$ cat src/rtl/esm_dep_tracker.sv
// esm_dep_tracker: RAW (optionally WAW) dependency scoreboard for an
// out-of-order instruction buffer of BS slots.
//
// Configuration macro: ESM_WAW_TRACK_EN
//   defined   - an insert that writes rd also waits on the live producer of rd
//   undefined - only rs1/rs2 read-after-write dependencies are tracked
//
// Ports
//   clk, rst           clock, asynchronous active-low reset
//   ins_valid/index    insert an instruction into slot ins_index
//   ins_instr          instruction word (rd=[11:7] rs1=[19:15] rs2=[24:20])
//   ins_regwrite       rd is really written (otherwise rd behaves as x0)
//   ins_alusrc         immediate operand (rs2 behaves as x0)
//   cmp_valid/index    slot cmp_index retires this cycle
//   flush              synchronous clear of all tracking state (err kept)
//   independent_instr  bit i: slot i valid with no outstanding dependency
//   occupancy          number of valid slots
//   err                sticky protocol error (overwrite / bad completion)

// Per-slot state: valid bit plus dependency row.
module esm_dep_slot #(
    parameter int BS   = 16,
    parameter int SW   = 4,
    parameter int SLOT = 0
) (
    input  logic          clk,
    input  logic          rst,
    input  logic          flush,
    input  logic          cmp_ok,
    input  logic [SW-1:0] cmp_index,
    input  logic          ins_hit,
    input  logic [BS-1:0] new_row,
    output logic          valid,
    output logic [BS-1:0] row
);
    always_ff @(posedge clk or negedge rst) begin
        if (!rst) begin
            valid <= 1'b0;
            row   <= '0;
        end else if (flush) begin
            valid <= 1'b0;
            row   <= '0;
        end else if (ins_hit) begin
            // Insert wins over a same-cycle completion of this slot: the
            // slot ends valid with the freshly built row.
            valid <= 1'b1;
            row   <= new_row;
        end else if (cmp_ok && cmp_index == SW'(SLOT)) begin
            valid <= 1'b0;
            row   <= '0;
        end else if (cmp_ok) begin
            row[cmp_index] <= 1'b0;
        end
    end
endmodule

module esm_dep_tracker #(
    parameter int IW     = 32,
    parameter int BS     = 16,
    parameter int REGNUM = 32
) (
    input  logic                 clk,
    input  logic                 rst,
    input  logic                 ins_valid,
    input  logic [$clog2(BS)-1:0] ins_index,
    input  logic [IW-1:0]        ins_instr,
    input  logic                 ins_regwrite,
    input  logic                 ins_alusrc,
    input  logic                 cmp_valid,
    input  logic [$clog2(BS)-1:0] cmp_index,
    input  logic                 flush,
    output logic [0:BS-1]        independent_instr,
    output logic [$clog2(BS):0]  occupancy,
    output logic                 err
);
    localparam int SW = $clog2(BS);
    localparam int RA = $clog2(REGNUM);
    localparam int OW = SW + 1;

    logic [BS-1:0]              valid;
    logic [BS-1:0][BS-1:0]      dep;
    logic [BS-1:0]              new_row;
    logic [REGNUM-1:0]          prod_vld;
    logic [REGNUM-1:0][SW-1:0]  prod_slot;

    logic [RA-1:0] rs1, rs2, rd;
    logic          cmp_ok, cmp_bad, same_slot, ins_over, occ_inc;

    // Only the register fields are consumed; the rest of the word is opaque.
    logic unused_instr;
    assign unused_instr = ^ins_instr;

    assign rs1 = ins_instr[15 +: RA];
    assign rs2 = ins_alusrc   ? '0 : ins_instr[20 +: RA];
    assign rd  = ins_regwrite ? ins_instr[7 +: RA] : '0;

    assign cmp_ok    = cmp_valid &  valid[cmp_index];
    assign cmp_bad   = cmp_valid & ~valid[cmp_index];
    assign same_slot = cmp_ok & (cmp_index == ins_index);
    // Overwriting a live slot is an error unless it retires this same cycle.
    assign ins_over  = ins_valid & valid[ins_index] & ~same_slot;
    assign occ_inc   = ins_valid & ~ins_over;

    // Row for the incoming instruction. A producer retiring this cycle is
    // bypassed, and a slot never waits on itself (covers overwrite).
    always_comb begin
        new_row = '0;
        for (int j = 0; j < BS; j++) begin
            new_row[j] =
                ((rs1 != '0) && prod_vld[rs1] && (prod_slot[rs1] == SW'(j))) ||
                ((rs2 != '0) && prod_vld[rs2] && (prod_slot[rs2] == SW'(j)))
`ifdef ESM_WAW_TRACK_EN
                || ((rd != '0) && prod_vld[rd] && (prod_slot[rd] == SW'(j)))
`endif
                ;
            if (cmp_ok && cmp_index == SW'(j)) new_row[j] = 1'b0;
            if (ins_index == SW'(j))           new_row[j] = 1'b0;
        end
    end

    for (genvar i = 0; i < BS; i++) begin : g_slot
        esm_dep_slot #(.BS(BS), .SW(SW), .SLOT(i)) u_slot (
            .clk       (clk),
            .rst       (rst),
            .flush     (flush),
            .cmp_ok    (cmp_ok),
            .cmp_index (cmp_index),
            .ins_hit   (ins_valid && (ins_index == SW'(i))),
            .new_row   (new_row),
            .valid     (valid[i]),
            .row       (dep[i])
        );
        assign independent_instr[i] = valid[i] & ~|dep[i];
    end

    // Producer table. Entries naming a retiring slot, or the slot being
    // (re)filled, go stale; the insert's own rd write is applied last so a
    // same-cycle invalidate never cancels it.
    always_ff @(posedge clk or negedge rst) begin
        if (!rst) begin
            prod_vld  <= '0;
            prod_slot <= '0;
        end else if (flush) begin
            prod_vld  <= '0;
        end else begin
            for (int r = 0; r < REGNUM; r++) begin
                if ((cmp_ok && prod_slot[r] == cmp_index) ||
                    (ins_valid && prod_slot[r] == ins_index))
                    prod_vld[r] <= 1'b0;
            end
            if (ins_valid && rd != '0) begin
                prod_vld[rd]  <= 1'b1;
                prod_slot[rd] <= ins_index;
            end
        end
    end

    always_ff @(posedge clk or negedge rst) begin
        if (!rst) begin
            occupancy <= '0;
        end else if (flush) begin
            occupancy <= '0;
        end else if (occ_inc && !cmp_ok) begin
            occupancy <= occupancy + OW'(1);
        end else if (cmp_ok && !occ_inc) begin
            occupancy <= occupancy - OW'(1);
        end
    end

    always_ff @(posedge clk or negedge rst) begin
        if (!rst)
            err <= 1'b0;
        else if (!flush && (ins_over || cmp_bad))
            err <= 1'b1;
    end
endmodule

$ cat config.mk
export PLATFORM = asap7
export DESIGN_NAME = esm_dep_tracker
export DESIGN_NICKNAME = d
export VERILOG_FILES = /design/src/rtl/esm_dep_tracker.sv
export SDC_FILE = /design/constraint.sdc
export NUM_CORES = 1
export LEC_CHECK = 0
export ABC_AREA = 1
export BUFFER_PORTS_ARGS = -buffer_cell BUFx4_ASAP7_75t_R
export CORE_UTILIZATION = 64
export CORNER = BC
export CTS_CLUSTER_DIAMETER = 10
export DETAILED_ROUTE_END_ITERATION = 7
export PLACE_DENSITY = 0.92
export SLEW_MARGIN = 20
export SYNTH_ARGS = -nofsm -noshare
export SYNTH_HDL_FRONTEND = slang
export SYNTH_SLANG_ARGS = --single-unit
$ cat constraint.sdc
# times in ps, capacitances in fF
create_clock -name clk -period 458 [get_ports clk]
set_clock_uncertainty 10 [all_clocks]
set_input_delay 0 -clock clk [delete_from_list [all_inputs] [get_ports clk]]
set_output_delay 0 -clock clk [all_outputs]
set_load 1 [all_outputs]
=== Word level (Yosys, flattened, before mapping) ===
Index checks and enable logic that the tools add are counted.

* Bits in registers: 438
* Bits of input ports: 47

* Add/subtract/negate cells: 2
* Magnitude comparators: 7
* Equality and inequality tests: 125
* Mux-type cells: 234
* Bitwise operators: 44
* Reduce and logical (&&, ||, !) cells: 261

{| class="wikitable"
|+ Operators by type and width
! kind !! count
|-
| 16-bit two-way mux || 64
|-
| 4-bit equality test || 65
|-
| 16-bit AND || 16
|-
| 16-bit OR reduction || 16
|-
| 1-bit two-way mux || 150
|-
| 1-bit logical AND || 136
|-
| 128-bit bitwise mux || 1
|-
| 4-bit equality test (second input constant) || 32
|-
| 4-bit by 3-bit equality test with 1-bit output (second input constant) || 16
|-
| 32-bit two-way mux || 2
|-
| 4-bit nonzero test || 16
|-
| 3-bit nonzero test || 17
|-
| 1-bit logical OR || 49
|-
| 4-bit binary-select mux with 5-bit select || 2
|-
| 4-bit by 2-bit equality test with 1-bit output (second input constant) || 8
|-
| 32-bit OR || 1
|-
| 5-bit two-way mux || 5
|-
| 1-bit AND || 22
|-
| 4-bit demux with 5-bit select || 1
|-
| 1-bit zero test || 19
|-
| 5-bit by 6-bit less-than comparator with 1-bit output (second input constant) || 3
|-
| 4-bit by 1-bit equality test with 1-bit output (second input constant) || 4
|-
| 4-bit zero test || 4
|-
| 16-bit NOT || 1
|-
| other kinds (13) || 23
|}

=== Longest topological paths before layout ===
Gate-level depths: netlist of run 1.

* Depth in word-level cells: 13
* Gate-level depth with buffers: 18

=== By module ===
Synthesis of run 1 repeated with hierarchy kept, for this count alone.

* Cells, all modules: 4011
* Area, all modules: 508.784 µm²

{| class="wikitable"
|+ Modules (own cells, without submodules)
! module !! times used !! cells each !! area each (µm²)
|-
| esm_dep_tracker || 1 || 2007 || 244.769
|-
| esm_dep_slot at g_slot[13].u_slot ... || 2 || 122 || 16.402
|-
| esm_dep_slot at g_slot[1].u_slot || 1 || 135 || 17.088
|-
| esm_dep_slot at g_slot[11].u_slot || 1 || 123 || 16.854
|-
| esm_dep_slot at g_slot[7].u_slot || 1 || 126 || 16.723
|-
| esm_dep_slot at g_slot[12].u_slot || 1 || 125 || 16.680
|-
| esm_dep_slot at g_slot[10].u_slot || 1 || 123 || 16.650
|-
| esm_dep_slot at g_slot[5].u_slot || 1 || 130 || 16.621
|-
| esm_dep_slot at g_slot[8].u_slot || 1 || 121 || 16.592
|-
| esm_dep_slot at g_slot[2].u_slot || 1 || 127 || 16.563
|-
| esm_dep_slot at g_slot[9].u_slot || 1 || 123 || 16.534
|-
| esm_dep_slot at g_slot[0].u_slot || 1 || 129 || 16.519
|-
| esm_dep_slot at g_slot[3].u_slot || 1 || 126 || 16.300
|-
| esm_dep_slot at g_slot[4].u_slot || 1 || 124 || 16.155
|-
| 2 more rows || n/a || n/a || n/a
|}

=== Worst setup path before layout of run 1 ===
Ideal clock, no wire load.

* Kind: register to register
* Start point: reg g_slot[6].u_slot.valid
* End point: reg occupancy[3]
* Library setup time: 15.0 ps
* Data arrival time: 312.0 ps
* Required time: 433.0 ps
* Path slack: 121.0 ps
* Cell stages (with the launch flop): 15
* Path buffers: 1
* Clock period less this slack: 337.0 ps
* Path through: DFFASRHQNx1 > INVx1 > AOI22x1 > AOI21x1 > NOR2x1 > AOI21x1 > BUFx6f > NOR2x1 > FAx1 > INVx1 > FAx1 > XNOR2x2 > OR3x1 > AO21x1 > NAND2x1

* Longest elaborated chain between the ends: 11

{| class="wikitable"
|+ RTL lines
! element !! line !! text
|-
| start: declaration || 33 || <nowiki>output logic valid,</nowiki>
|-
| start signal: assignment || 38 || <nowiki>valid <= 1'b0;</nowiki>
|-
| start signal: assignment || 41 || <nowiki>valid <= 1'b0;</nowiki>
|-
| start signal: assignment || 46 || <nowiki>valid <= 1'b1;</nowiki>
|-
| 1-bit binary-select mux with 4-bit select || 97 || <nowiki>assign cmp_ok = cmp_valid & valid[cmp_index];</nowiki>
|-
| 1-bit two-way mux (implied by the code) || 97 ||
|-
| 1-bit AND || 97 ||
|-
| 1-bit AND || 99 || <nowiki>assign same_slot = cmp_ok & (cmp_index == ins_index);</nowiki>
|-
| 1-bit NOT || 101 || <nowiki>assign ins_over = ins_valid & valid[ins_index] & ~same_slot;</nowiki>
|-
| 1-bit AND || 101 ||
|-
| 1-bit NOT || 102 || <nowiki>assign occ_inc = ins_valid & ~ins_over;</nowiki>
|-
| 1-bit AND || 102 ||
|-
| 1-bit logical AND / 1-bit zero test (equally long branches) || 163, 165 ||
|-
| 5-bit two-way mux / 1-bit logical AND (equally long branches) || 163, 165 ||
|-
| 5-bit two-way mux / 3-bit nonzero test (equally long branches) || n/a ||
|-
| end signal: assignment || 164 || <nowiki>occupancy <= occupancy + OW'(1);</nowiki>
|-
| end signal: assignment || 166 || <nowiki>occupancy <= occupancy - OW'(1);</nowiki>
|-
| end: declaration || 73 || <nowiki>output logic [$clog2(BS):0] occupancy,</nowiki>
|}

Parallel ways exist; a longest one is shown, timed or not. The select of a mux whose other input is x is not followed.
A chain may end at the register's enable or synchronous reset.

=== Worst setup path after layout of run 1 ===
* Start point: reg g_slot[14].u_slot.valid
* End point: reg occupancy[3]

* Longest elaborated chain between the ends: 11

{| class="wikitable"
|+ RTL lines
! element !! line
|-
| start: declaration || 33
|-
| start signal: assignment || 38
|-
| start signal: assignment || 41
|-
| start signal: assignment || 46
|-
| 1-bit binary-select mux with 4-bit select || 97
|-
| 1-bit two-way mux (implied by the code) || 97
|-
| 1-bit AND || 97
|-
| 1-bit AND || 99
|-
| 1-bit NOT || 101
|-
| 1-bit AND || 101
|-
| 1-bit NOT || 102
|-
| 1-bit AND || 102
|-
| 1-bit logical AND / 1-bit zero test (equally long branches) || 163, 165
|-
| 5-bit two-way mux / 1-bit logical AND (equally long branches) || 163, 165
|-
| 5-bit two-way mux / 3-bit nonzero test (equally long branches) || n/a
|}

Parallel ways exist; a longest one is shown, timed or not. The select of a mux whose other input is x is not followed.

==> impl_metrics.ini, run 1 <==
[cells_and_area]
final_nets = 4129
post_route_cells_drive_above_1_share = 0.1471
fin_area_um2 = 504.1
fillers = 3295
areaGrowthSynthToFinish_pct = 7.612
antenna_cells = 0

[yosys]
synthTopCellsByArea = DFFASRHQNx1 35%, AOI21x1 7.6%, NOR2x1 7.2%
synthArstFlopShare = 1.000
synth_area_um2 = 468.5
synth_top_cell_by_area = DFFASRHQNx1
yosys.area_share.simple = 0.2738
ys_ff_latch = 434
ys_types = 42
synthAdderAreaFrac = 0.0008714
ys_seq_area_frac = 0.3512
synth_common_cells = 447 x INVx1, 434 x DFFASRHQNx1, 388 x NOR2x1
synth_comb_area_leader = simple AND/OR/NAND/NOR gates
synth_top_area_share = 0.3512
synth-xor-area-share = 0.06573
synth_area_per_cell_um2 = 0.1272
syn_inst = 3682
yosysMostFrequentCell = INVx1
synthFlopType = DFFASRHQNx1
yosysWarnings = 1
synth_compound_area_frac = 0.2160

[power_and_ir_drop]
p_leak_nw = 272.0
cellPowerDensity_mw_per_mm2 = 6487
ir_worst_vdd_uv = 5827

[grt]
overflow = 0
grt_max_degree = 104
first_global_vias = 32580
track_usage = 0.1777
grt_pass1_wl_um = 18690

[worst_setup_path]
timing.rr.end = occupancy[3]
reg2regPathDepth = 14
worst-path-max-fanout = 9
timing.rr.start = g_slot[14].u_slot.valid
start_kind = register
ff2ff_setup_slack_ps = 76
path_class = register to register
required_ps = 515
end_kind = register
cp.arrival_ps = 438

[hold_path]
min_from = ins_valid
holdPathStages = 6
min_to = g_slot[10].u_slot.row[8]
hold_path_class = primary input to register

[clocking]
cts_inserted_buffers = 27
cts_tree = built
htreeDepth = 1
cts.path.max_buffers = 3
clock_sinks = 434
cts_root_buf = BUFx8
cts_resized = 0
clk_pin_slew_ps = 17
clock_latency_ps = 82

[route]
route.vias.total = 37070
wl_m3_um = 6415
wl_per_cell_um = 2.929
ant_nets = 0
drt_iter0_drc = 1089
m2_length_um = 3300
viasPerCell = 8.527
detail_route.first_pass.iterations = 5
drc_errors = 0
wl_um = 12730
route.m4.wl_um = 2272

[floorplan]
start_util = 0.6491
rows = 99
core_area_um2 = 721.7
die_h_um = 29.06
io_pins = 69
fp.dieW_um = 29.06
die_area_um2 = 844.2

[sta]
slew_headroom = 0.07619
fin_crit_sh = 0.8335
rsz0062_at_grt = false
final.min_clock_period_ps = 381.8
finalSetupViolCount = 0
tightest_slew_ps = 295.6
finalSetupTns_ps = 0
max_clock_freq_mhz = 2619
finalHoldViolCount = 0
final-max-slew-violation-count = 0

[place]
io_buffers = 51
place.gp.congestion = 0.6291
place_area_um2 = 484.4
dp_hpwl_um = 8488

[run]
cap_violations = 0

[run_status]
status = finished, final reports clean
## sequential cells by signal, indices dropped and copies added (netlist names)
| signal | flops |
|---|---|
| g_slot.u_slot.row | 256 |
| occupancy | 5 |
| err | 1 |
| prod_slot | 124 |
| prod_vld | 32 |
| g_slot.u_slot.valid | 16 |
## cells by family (layout without fill, tap and decap cells)
kind of cell | Yosys count | in the layout
simple gates | 1368 | 1368
compound gates | 942 | 942
buf+inv | 743 | 727
flops | 434 | 434
xor+xnor | 192 | 192
fa+ha+maj | 2 | 2
other cells | 1 | 434
## final cells by class
| class | count | area [um2] | area share |
|---|---|---|---|
| clock inverters | 16 | 3.660 | 0.007259 |
| flip-flops and latches | 434 | 164.5 | 0.3263 |
| tie cells | 434 | 18.98 | 0.03765 |
| multi-input cells | 2504 | 260.6 | 0.5170 |
| inverters | 470 | 21.01 | 0.04167 |
| repair buffers | 209 | 18.92 | 0.03754 |
| clock buffers | 32 | 9.171 | 0.01819 |
| well taps | 248 | 7.232 | 0.01434 |
## critical path, stage by stage, from the launching register on
cell and delay, ps:
DFFASRHQNx1 55, INVx1 26, AOI22x1 16, AOI21x1 13, NOR2x1 12, AOI21x1 39
BUFx3 29, NOR2x1 23, FAx1 26, INVx1 18, FAx1 22, XNOR2x2 30
OR3x1 21, AO21x1 17, NAND2x1 8
## placed cells by master, fill, tap and decap left out, types with 6 or more instances in the layout
master / count
NAND2x1: 320
NAND2x2: 7
TIEHIx1: 434
OR5x1: 74
AOI22x1: 23
OAI21x1: 164
BUFx6f: 10
AND3x1: 350
OR4x1: 15
AND2x2: 69
AND4x1: 55
NOR2x2: 14
AO22x1: 42
XOR2x2: 51
BUFx2: 87
INVx2: 17
OAI22x1: 17
NAND3x1: 41
BUFx3: 60
BUFx4: 50
AOI21x1: 305
DFFASRHQNx1: 434
OA21x2: 35
NOR2x1: 388
AO21x1: 348
INVx1: 447
NOR3x1: 6
BUFx16f: 26
INVx3: 8
AND5x1: 25
XNOR2x2: 141
## timing repair
item,4_1_cts,5_1_grt
hold buffers,83,3
setup buffers,0,0
endpoints found under the hold margin,691,67
## through the flow
step	worst slack, ps	hold slack (ps)	utilization	power, mW	std cells
floorplan	121.0	-26.90	-	1.915	4115
global placement	79.43	-1.464	0.6712	2.018	4211
detailed placement	75.70	-4.027	0.6712	2.033	4211
CTS	80.93	0.5139	0.6974	3.235	4342
global route	71.74	2.522	0.6985	3.324	4347
finish	76.24	3.065	0.6985	3.271	4347
## worst max path at each step
stage | start | endpoint | slack (ps) | depth (start not counted)
final | g_slot[14].u_slot.valid | occupancy[3] | 76 | 14
after global routing | g_slot[14].u_slot.valid | occupancy[3] | 72 | 14
after CTS | g_slot[7].u_slot.valid | occupancy[3] | 81 | 14
after detailed placement | ins_index[0] | occupancy[3] | 76 | 17
after global placement | ins_index[0] | occupancy[3] | 79 | 17
after floorplan | g_slot[6].u_slot.valid | occupancy[3] | 121 | 14
## power by group
part / total, mW / switching (mW) / internal, mW / leakage (nW)
combinational: 0.909 / 0.523 / 0.385 / 214
clock: 1.22 / 0.604 / 0.614 / 11.1
sequential: 1.14 / 0.114 / 1.03 / 46.5
## metal layers
layer  track usage  vias to the layer above  part of all wire
M4         0.04368                      551              0.18
M6       0.0008116                        4            0.0018
M7        0.001067                        -           0.00063
M1               -                    12550                 -
M5         0.05598                       31             0.056
M2          0.3916                    19610              0.26
M3          0.3779                     4320              0.50
No activity file was read; power rests on OpenSTA's default activity.
==> run 2, diff against run 1 <==
Settings changed: CORE_UTILIZATION 64 to 58, PLACE_DENSITY 0.92 to 0.89.
Clock period 458 ps to 340 ps, I/O delays scaled along.
==> run 2 against run 1 <==
Against the previous run:
- highest routed layer unchanged
- largest power group is now sequential cells
- critical endpoint is now g_slot[4].u_slot.row[12]
- clock power increased by 25%
- via count decreased by 0.48%
- critical path depth increased by 1
- non-clock buffer count increased by 82
==> impl_metrics.ini, run 2 (synthesis gave the netlist of run 1 again) <==
[run_status]
status = finished, final reports clean

[route]
drc_errors = 0
viasPerCell = 8.310
route.vias.total = 36890
wl_m3_um = 6540
wl_um = 12770
detail_route.first_pass.iterations = 7
route.m4.wl_um = 2119
drt_iter0_drc = 1081
wl_per_cell_um = 2.876
ant_nets = 0
m2_length_um = 3510

[clocking]
cts_tree = built
cts_inserted_buffers = 25
htreeDepth = 1
clock_latency_ps = 81
cts_root_buf = BUFx8
clk_pin_slew_ps = 25
cts.path.max_buffers = 3
clock_sinks = 434

[worst_setup_path]
required_ps = 388
start_kind = register
critPathMostFrequentCell = AOI21x1
slowest_delay_ps = 48
crit_slowest_cell = DFFASRHQNx1
critPathBufInv = 6
crit_family = buffers and inverters
path_class = register to register
cp.arrival_ps = 386
path_cells = INVx1, BUFx3, AOI22x1, AOI21x1, NOR2x1, AOI21x1, BUFx6f, NAND2x2, INVx1, AOI21x1, INVx1, AOI21x1, BUFx3, NAND2x1, AOI21x1
worst-path-max-fanout = 15
end_kind = register

[grt]
grt_max_degree = 107
first_global_vias = 32330
track_usage = 0.1616
grt_pass1_wl_um = 18800
overflow = 0

[cells_and_area]
top_register = g_slot.u_slot.row
final_nets = 4209
reg_top3 = g_slot.u_slot.row x256, prod_slot x124, prod_vld x32
antenna_cells = 0
final_cell_mix = 445 x INVx1, 434 x DFFASRHQNx1, 434 x TIEHIx1
areaGrowthSynthToFinish_pct = 9.122
final_common_cell = INVx1
fillers = 3691
largest_reg_flops = 256
post_route_cells_drive_above_1_share = 0.1640

[sta]
rsz0062_at_grt = false
fin_crit_sh = 0.9926
finalSetupViolCount = 0
finalSetupTns_ps = 0
finalHoldViolCount = 0
slew_headroom = 0.4002
max_clock_freq_mhz = 2963
final.min_clock_period_ps = 337.5
final-max-slew-violation-count = 0
tightest_slew_ps = 191.9
whs_ps = 4.248

[place]
dp_hpwl_um = 8829
place.gp.congestion = 0.6353
io_buffers = 51

[floorplan]
rows = 104
io_pins = 69
start_util = 0.5885
die_area_um2 = 925.4
core_area_um2 = 796.1
fp.dieW_um = 30.42
die_h_um = 30.42

[power_and_ir_drop]
p_sw_frac = 0.3735
seq_power_share = 0.357
p_switching_mw = 1.612
p_comb_frac = 0.288
cellPowerDensity_mw_per_mm2 = 8442
ir_worst_vdd_uv = 5965
intPower_mw = 2.704
clockPowerShare = 0.355
p_leak_nw = 280.6

[run]
cap_violations = 0

[hold_path]
hold_path_class = primary input to async pin
run 2: cell count changes in the layout (fill, tap and decap cells not counted), sizes merged:
cell	change
BUF	+84
CKINVDC	-4
INV	-1
run 2: power groups by stage:
| stage | Combinational, mW | Sequential, mW | Clock, mW |
|---|---|---|---|
| global route | 1.28 | 1.54 | 1.57 |
| floorplan | 1.06 | 1.52 | 0 |
| global placement | 1.18 | 1.57 | 0 |
| detailed placement | 1.20 | 1.57 | 0 |
| finish | 1.24 | 1.54 | 1.53 |
| CTS | 1.22 | 1.54 | 1.52 |
run 2: path summary, 6_finish.rpt:
| kind | startpoint | end | slack (ps) | cells past startpoint |
|---|---|---|---|---|
| worst min-delay path | rst | g_slot[12].u_slot.row[3] | 4 | 7 |
| max in group asynchronous | rst | occupancy[2] | 179 | 9 |
| worst max register to register | g_slot[8].u_slot.valid | g_slot[4].u_slot.row[12] | 3 | 15 |
| worst max-delay path | g_slot[8].u_slot.valid | g_slot[4].u_slot.row[12] | 3 | 15 |
| min in group clk | cmp_index[2] | g_slot[12].u_slot.row[9] | 4 | 7 |
| worst min register to register | err | err | 36 | 2 |
run 2: metal layers:
| metal | GRT usage | up-vias | share of wire |
|---|---|---|---|
| M1 | - | 12710 | - |
| M2 | 0.3548 | 19900 | 0.27 |
| M3 | 0.3477 | 3846 | 0.51 |
| M4 | 0.04150 | 413 | 0.17 |
| M5 | 0.04454 | 18 | 0.045 |
| M6 | 0 | 2 | 0.0015 |
| M7 | 0 | - | 0.00023 |
run 2: final cells by class:
class / instances / area (um2) / area share
Clock buffer: 34 / 9.083 / 0.01777
Clock inverter: 11 / 2.085 / 0.004078
Inverter: 470 / 21.04 / 0.04115
Multi-Input combinational cell: 2504 / 260.7 / 0.5100
Sequential cell: 434 / 164.5 / 0.3218
Tap cell: 261 / 7.611 / 0.01489
Tie cell: 434 / 18.98 / 0.03713
Timing Repair Buffer: 291 / 27.19 / 0.05319
run 2: worst register-to-register path, stage by stage, from the launching register on:
cell	delay, ps
DFFASRHQNx1	48
INVx1	12
BUFx3	19
AOI22x1	13
AOI21x1	12
NOR2x1	13
AOI21x1	17
BUFx6f	22
NAND2x2	35
INVx1	19
AOI21x1	15
INVx1	10
AOI21x1	16
BUFx3	29
NAND2x1	13
AOI21x1	11
run 2: per-stage QoR:
stage	cells	cell area [um2]	total power, mW	setup slack (ps)	util
final	4439	511.2	4.316	2.516	0.6422
after global routing	4439	511.2	4.396	0.7237	0.6422
after CTS	4435	510.5	4.275	6.013	0.6413
after detailed placement	4319	494.2	2.765	13.61	0.6208
after global placement	4319	494.2	2.749	15.11	0.6208
after floorplan	4115	487.4	2.580	3.023	-
run 2: repair_timing:
action,4_1_cts,5_1_grt
setup buffers,0,3
endpoints found under the hold margin,691,0
setup endpoints to repair,0,12
gates resized for setup,0,3
hold buffers,71,0
==> run 3, diff against run 2 <==
Settings changed: CORE_UTILIZATION 58 to 40, PLACE_DENSITY 0.89 to 0.68.
==> run 3 against run 2 <==
Against the previous run:
- final area rose by 1.2%
- critical path depth did not move
- global-route usage fell by 3.8 points
- worst hold slack improved by 0.35 ps
- register-to-register slack improved by 3 ps
- fmax rose by 1.0%
- highest routed layer is now M5
==> impl_metrics.ini, run 3 (synthesis gave the netlist of run 1 again) <==
[run_status]
status = finished, final reports clean

[sta]
whs_ps = 4.599
final.min_clock_period_ps = 334.0
fin_ws_ps = 6.014
finalHoldViolCount = 0
tightest_slew_ps = 272.1
finalSetupViolCount = 0
finalSetupTns_ps = 0
slew_headroom = 0.1497
rsz0062_at_grt = false
final-max-slew-violation-count = 0
max_clock_freq_mhz = 2994
fin_crit_sh = 0.9823

[hold_path]
min_from = ins_valid
hold_path_class = primary input to register
holdPathStages = 6
min_to = g_slot[5].u_slot.row[3]

[floorplan]
fp.dieW_um = 36.22
rows = 126
io_pins = 69
start_util = 0.4029
die_area_mm2 = 0.001312
die_h_um = 36.22
core_area_mm2 = 0.001163

[grt]
grt_max_degree = 105
overflow = 0
track_usage = 0.1237
grt_pass1_wl_um = 19980
first_global_vias = 31480

[clocking]
cts_inserted_buffers = 29
cts_tree = built
clock_latency_ps = 84
clk_pin_slew_ps = 17
cts.path.max_buffers = 3
cts_root_buf = BUFx8
htreeDepth = 1
clock_sinks = 434

[cells_and_area]
final_common_cell = INVx1
largest_reg_flops = 256
final_cell_mix = 446 x INVx1, 434 x DFFASRHQNx1, 434 x TIEHIx1
instances_no_fill = 4525
post_route_cells_drive_above_1_share = 0.1696
fillers = 5940
antenna_cells = 0
final_nets = 4236
reg_top3 = g_slot.u_slot.row x256, prod_slot x124, prod_vld x32
areaGrowthSynthToFinish_pct = 10.44
fin_area_um2 = 517.4
top_register = g_slot.u_slot.row

[place]
place_ws_ps = 10.77
io_buffers = 51
place.gp.congestion = 0.6427
dp_cells = 4389
dp_hpwl_um = 9436
place_area_um2 = 497.2

[route]
wl_per_cell_um = 3.064
route.vias.total = 37100
viasPerCell = 8.200
detail_route.first_pass.iterations = 4
drt_iter0_drc = 910
drc_errors = 0
wl_um = 13870
ant_nets = 0

[worst_setup_path]
reg2regPathDepth = 15
ff2ff_setup_slack_ps = 6
worst-path-max-fanout = 3
path_class = register to register
timing.rr.start = g_slot[7].u_slot.valid
end_kind = register
required_ps = 392
startpoint = g_slot[7].u_slot.valid
timing.rr.end = occupancy[3]
start_kind = register
cp.arrival_ps = 386

[power_and_ir_drop]
ir_worst_vdd_uv = 6456
p_leak_nw = 284.4
cellPowerDensity_mw_per_mm2 = 8764

[run]
cap_violations = 0
==> run 3: cell count changes in the layout (fill, tap and decap cells not counted), moves of 2 or more <==
cell,before,now
CKINVDCx8,1,3
BUFx12,4,2
BUFx16f,23,27
BUFx8,5,8
INVx4,3,5
BUFx3,139,152
BUFx2,74,81
==> run 3: per-layer routing <==
| layer | up-vias | GRT usage | routed length, um |
|---|---|---|---|
| M5 | 0 | 0.01644 | 307 |
| M2 | 21080 | 0.2917 | 4685 |
| M6 | 0 | 0 | 0 |
| M7 | - | 0 | 0 |
| M1 | 12770 | - | - |
| M4 | 218 | 0.02399 | 1749 |
| M3 | 3041 | 0.2670 | 7122 |
==> run 3: what timing repair did <==
action                     4_1_cts  5_1_grt
gates resized for setup          0        1
setup buffers                    0        2
hold buffers                    80        0
hold endpoints to repair       750        0
setup endpoints to repair        0        1
==> run 3: how the worst max path moves through the flow <==
stage / endpoint / slack [ps] / cells after the start
floorplan: occupancy[3] / 3 / 14
CTS: occupancy[3] / 9 / 14
global route: occupancy[3] / 1 / 15
detailed placement: occupancy[3] / 11 / 17
global placement: occupancy[3] / 12 / 17
finish: occupancy[3] / 6 / 15
==> run 3: worst max-delay path, cell delays in order (launching register included) <==
cell	delay, ps
DFFASRHQNx1	44
INVx1	18
AOI22x1	14
AOI21x1	13
NOR2x1	12
AOI21x1	15
OAI21x1	12
NAND2x1	14
NOR2x1	17
FAx1	24
INVx1	18
FAx1	22
XNOR2x2	29
OR3x1	20
AO21x1	17
NAND2x1	8
==> run 3: through the flow <==
| step | utilization | power [mW] |
|---|---|---|
| final | 0.4449 | 4.534 |
| after global routing | 0.4449 | 4.645 |
| after CTS | 0.4445 | 4.523 |
| after detailed placement | 0.4275 | 2.784 |
| after global placement | 0.4275 | 2.774 |
| after floorplan | - | 2.580 |
==> run 3: layout make-up <==
class / instances / area (um2) / area share
clock buffers: 37 / 10.28 / 0.01987
clock inverters: 16 / 3.601 / 0.006960
inverters: 470 / 21.02 / 0.04063
multi-input cells: 2504 / 260.6 / 0.5038
flip-flops and latches: 434 / 164.5 / 0.3180
well taps: 316 / 9.215 / 0.01781
tie cells: 434 / 18.98 / 0.03669
repair buffers: 314 / 29.13 / 0.05630
==> run 3: report_power, final <==
part           internal, mW  switching (mW)  total (mW)  leakage [nW]
logic                 0.540           0.714        1.25           226
registers              1.39           0.151        1.54          46.5
clock network         0.912           0.828        1.74          12.0
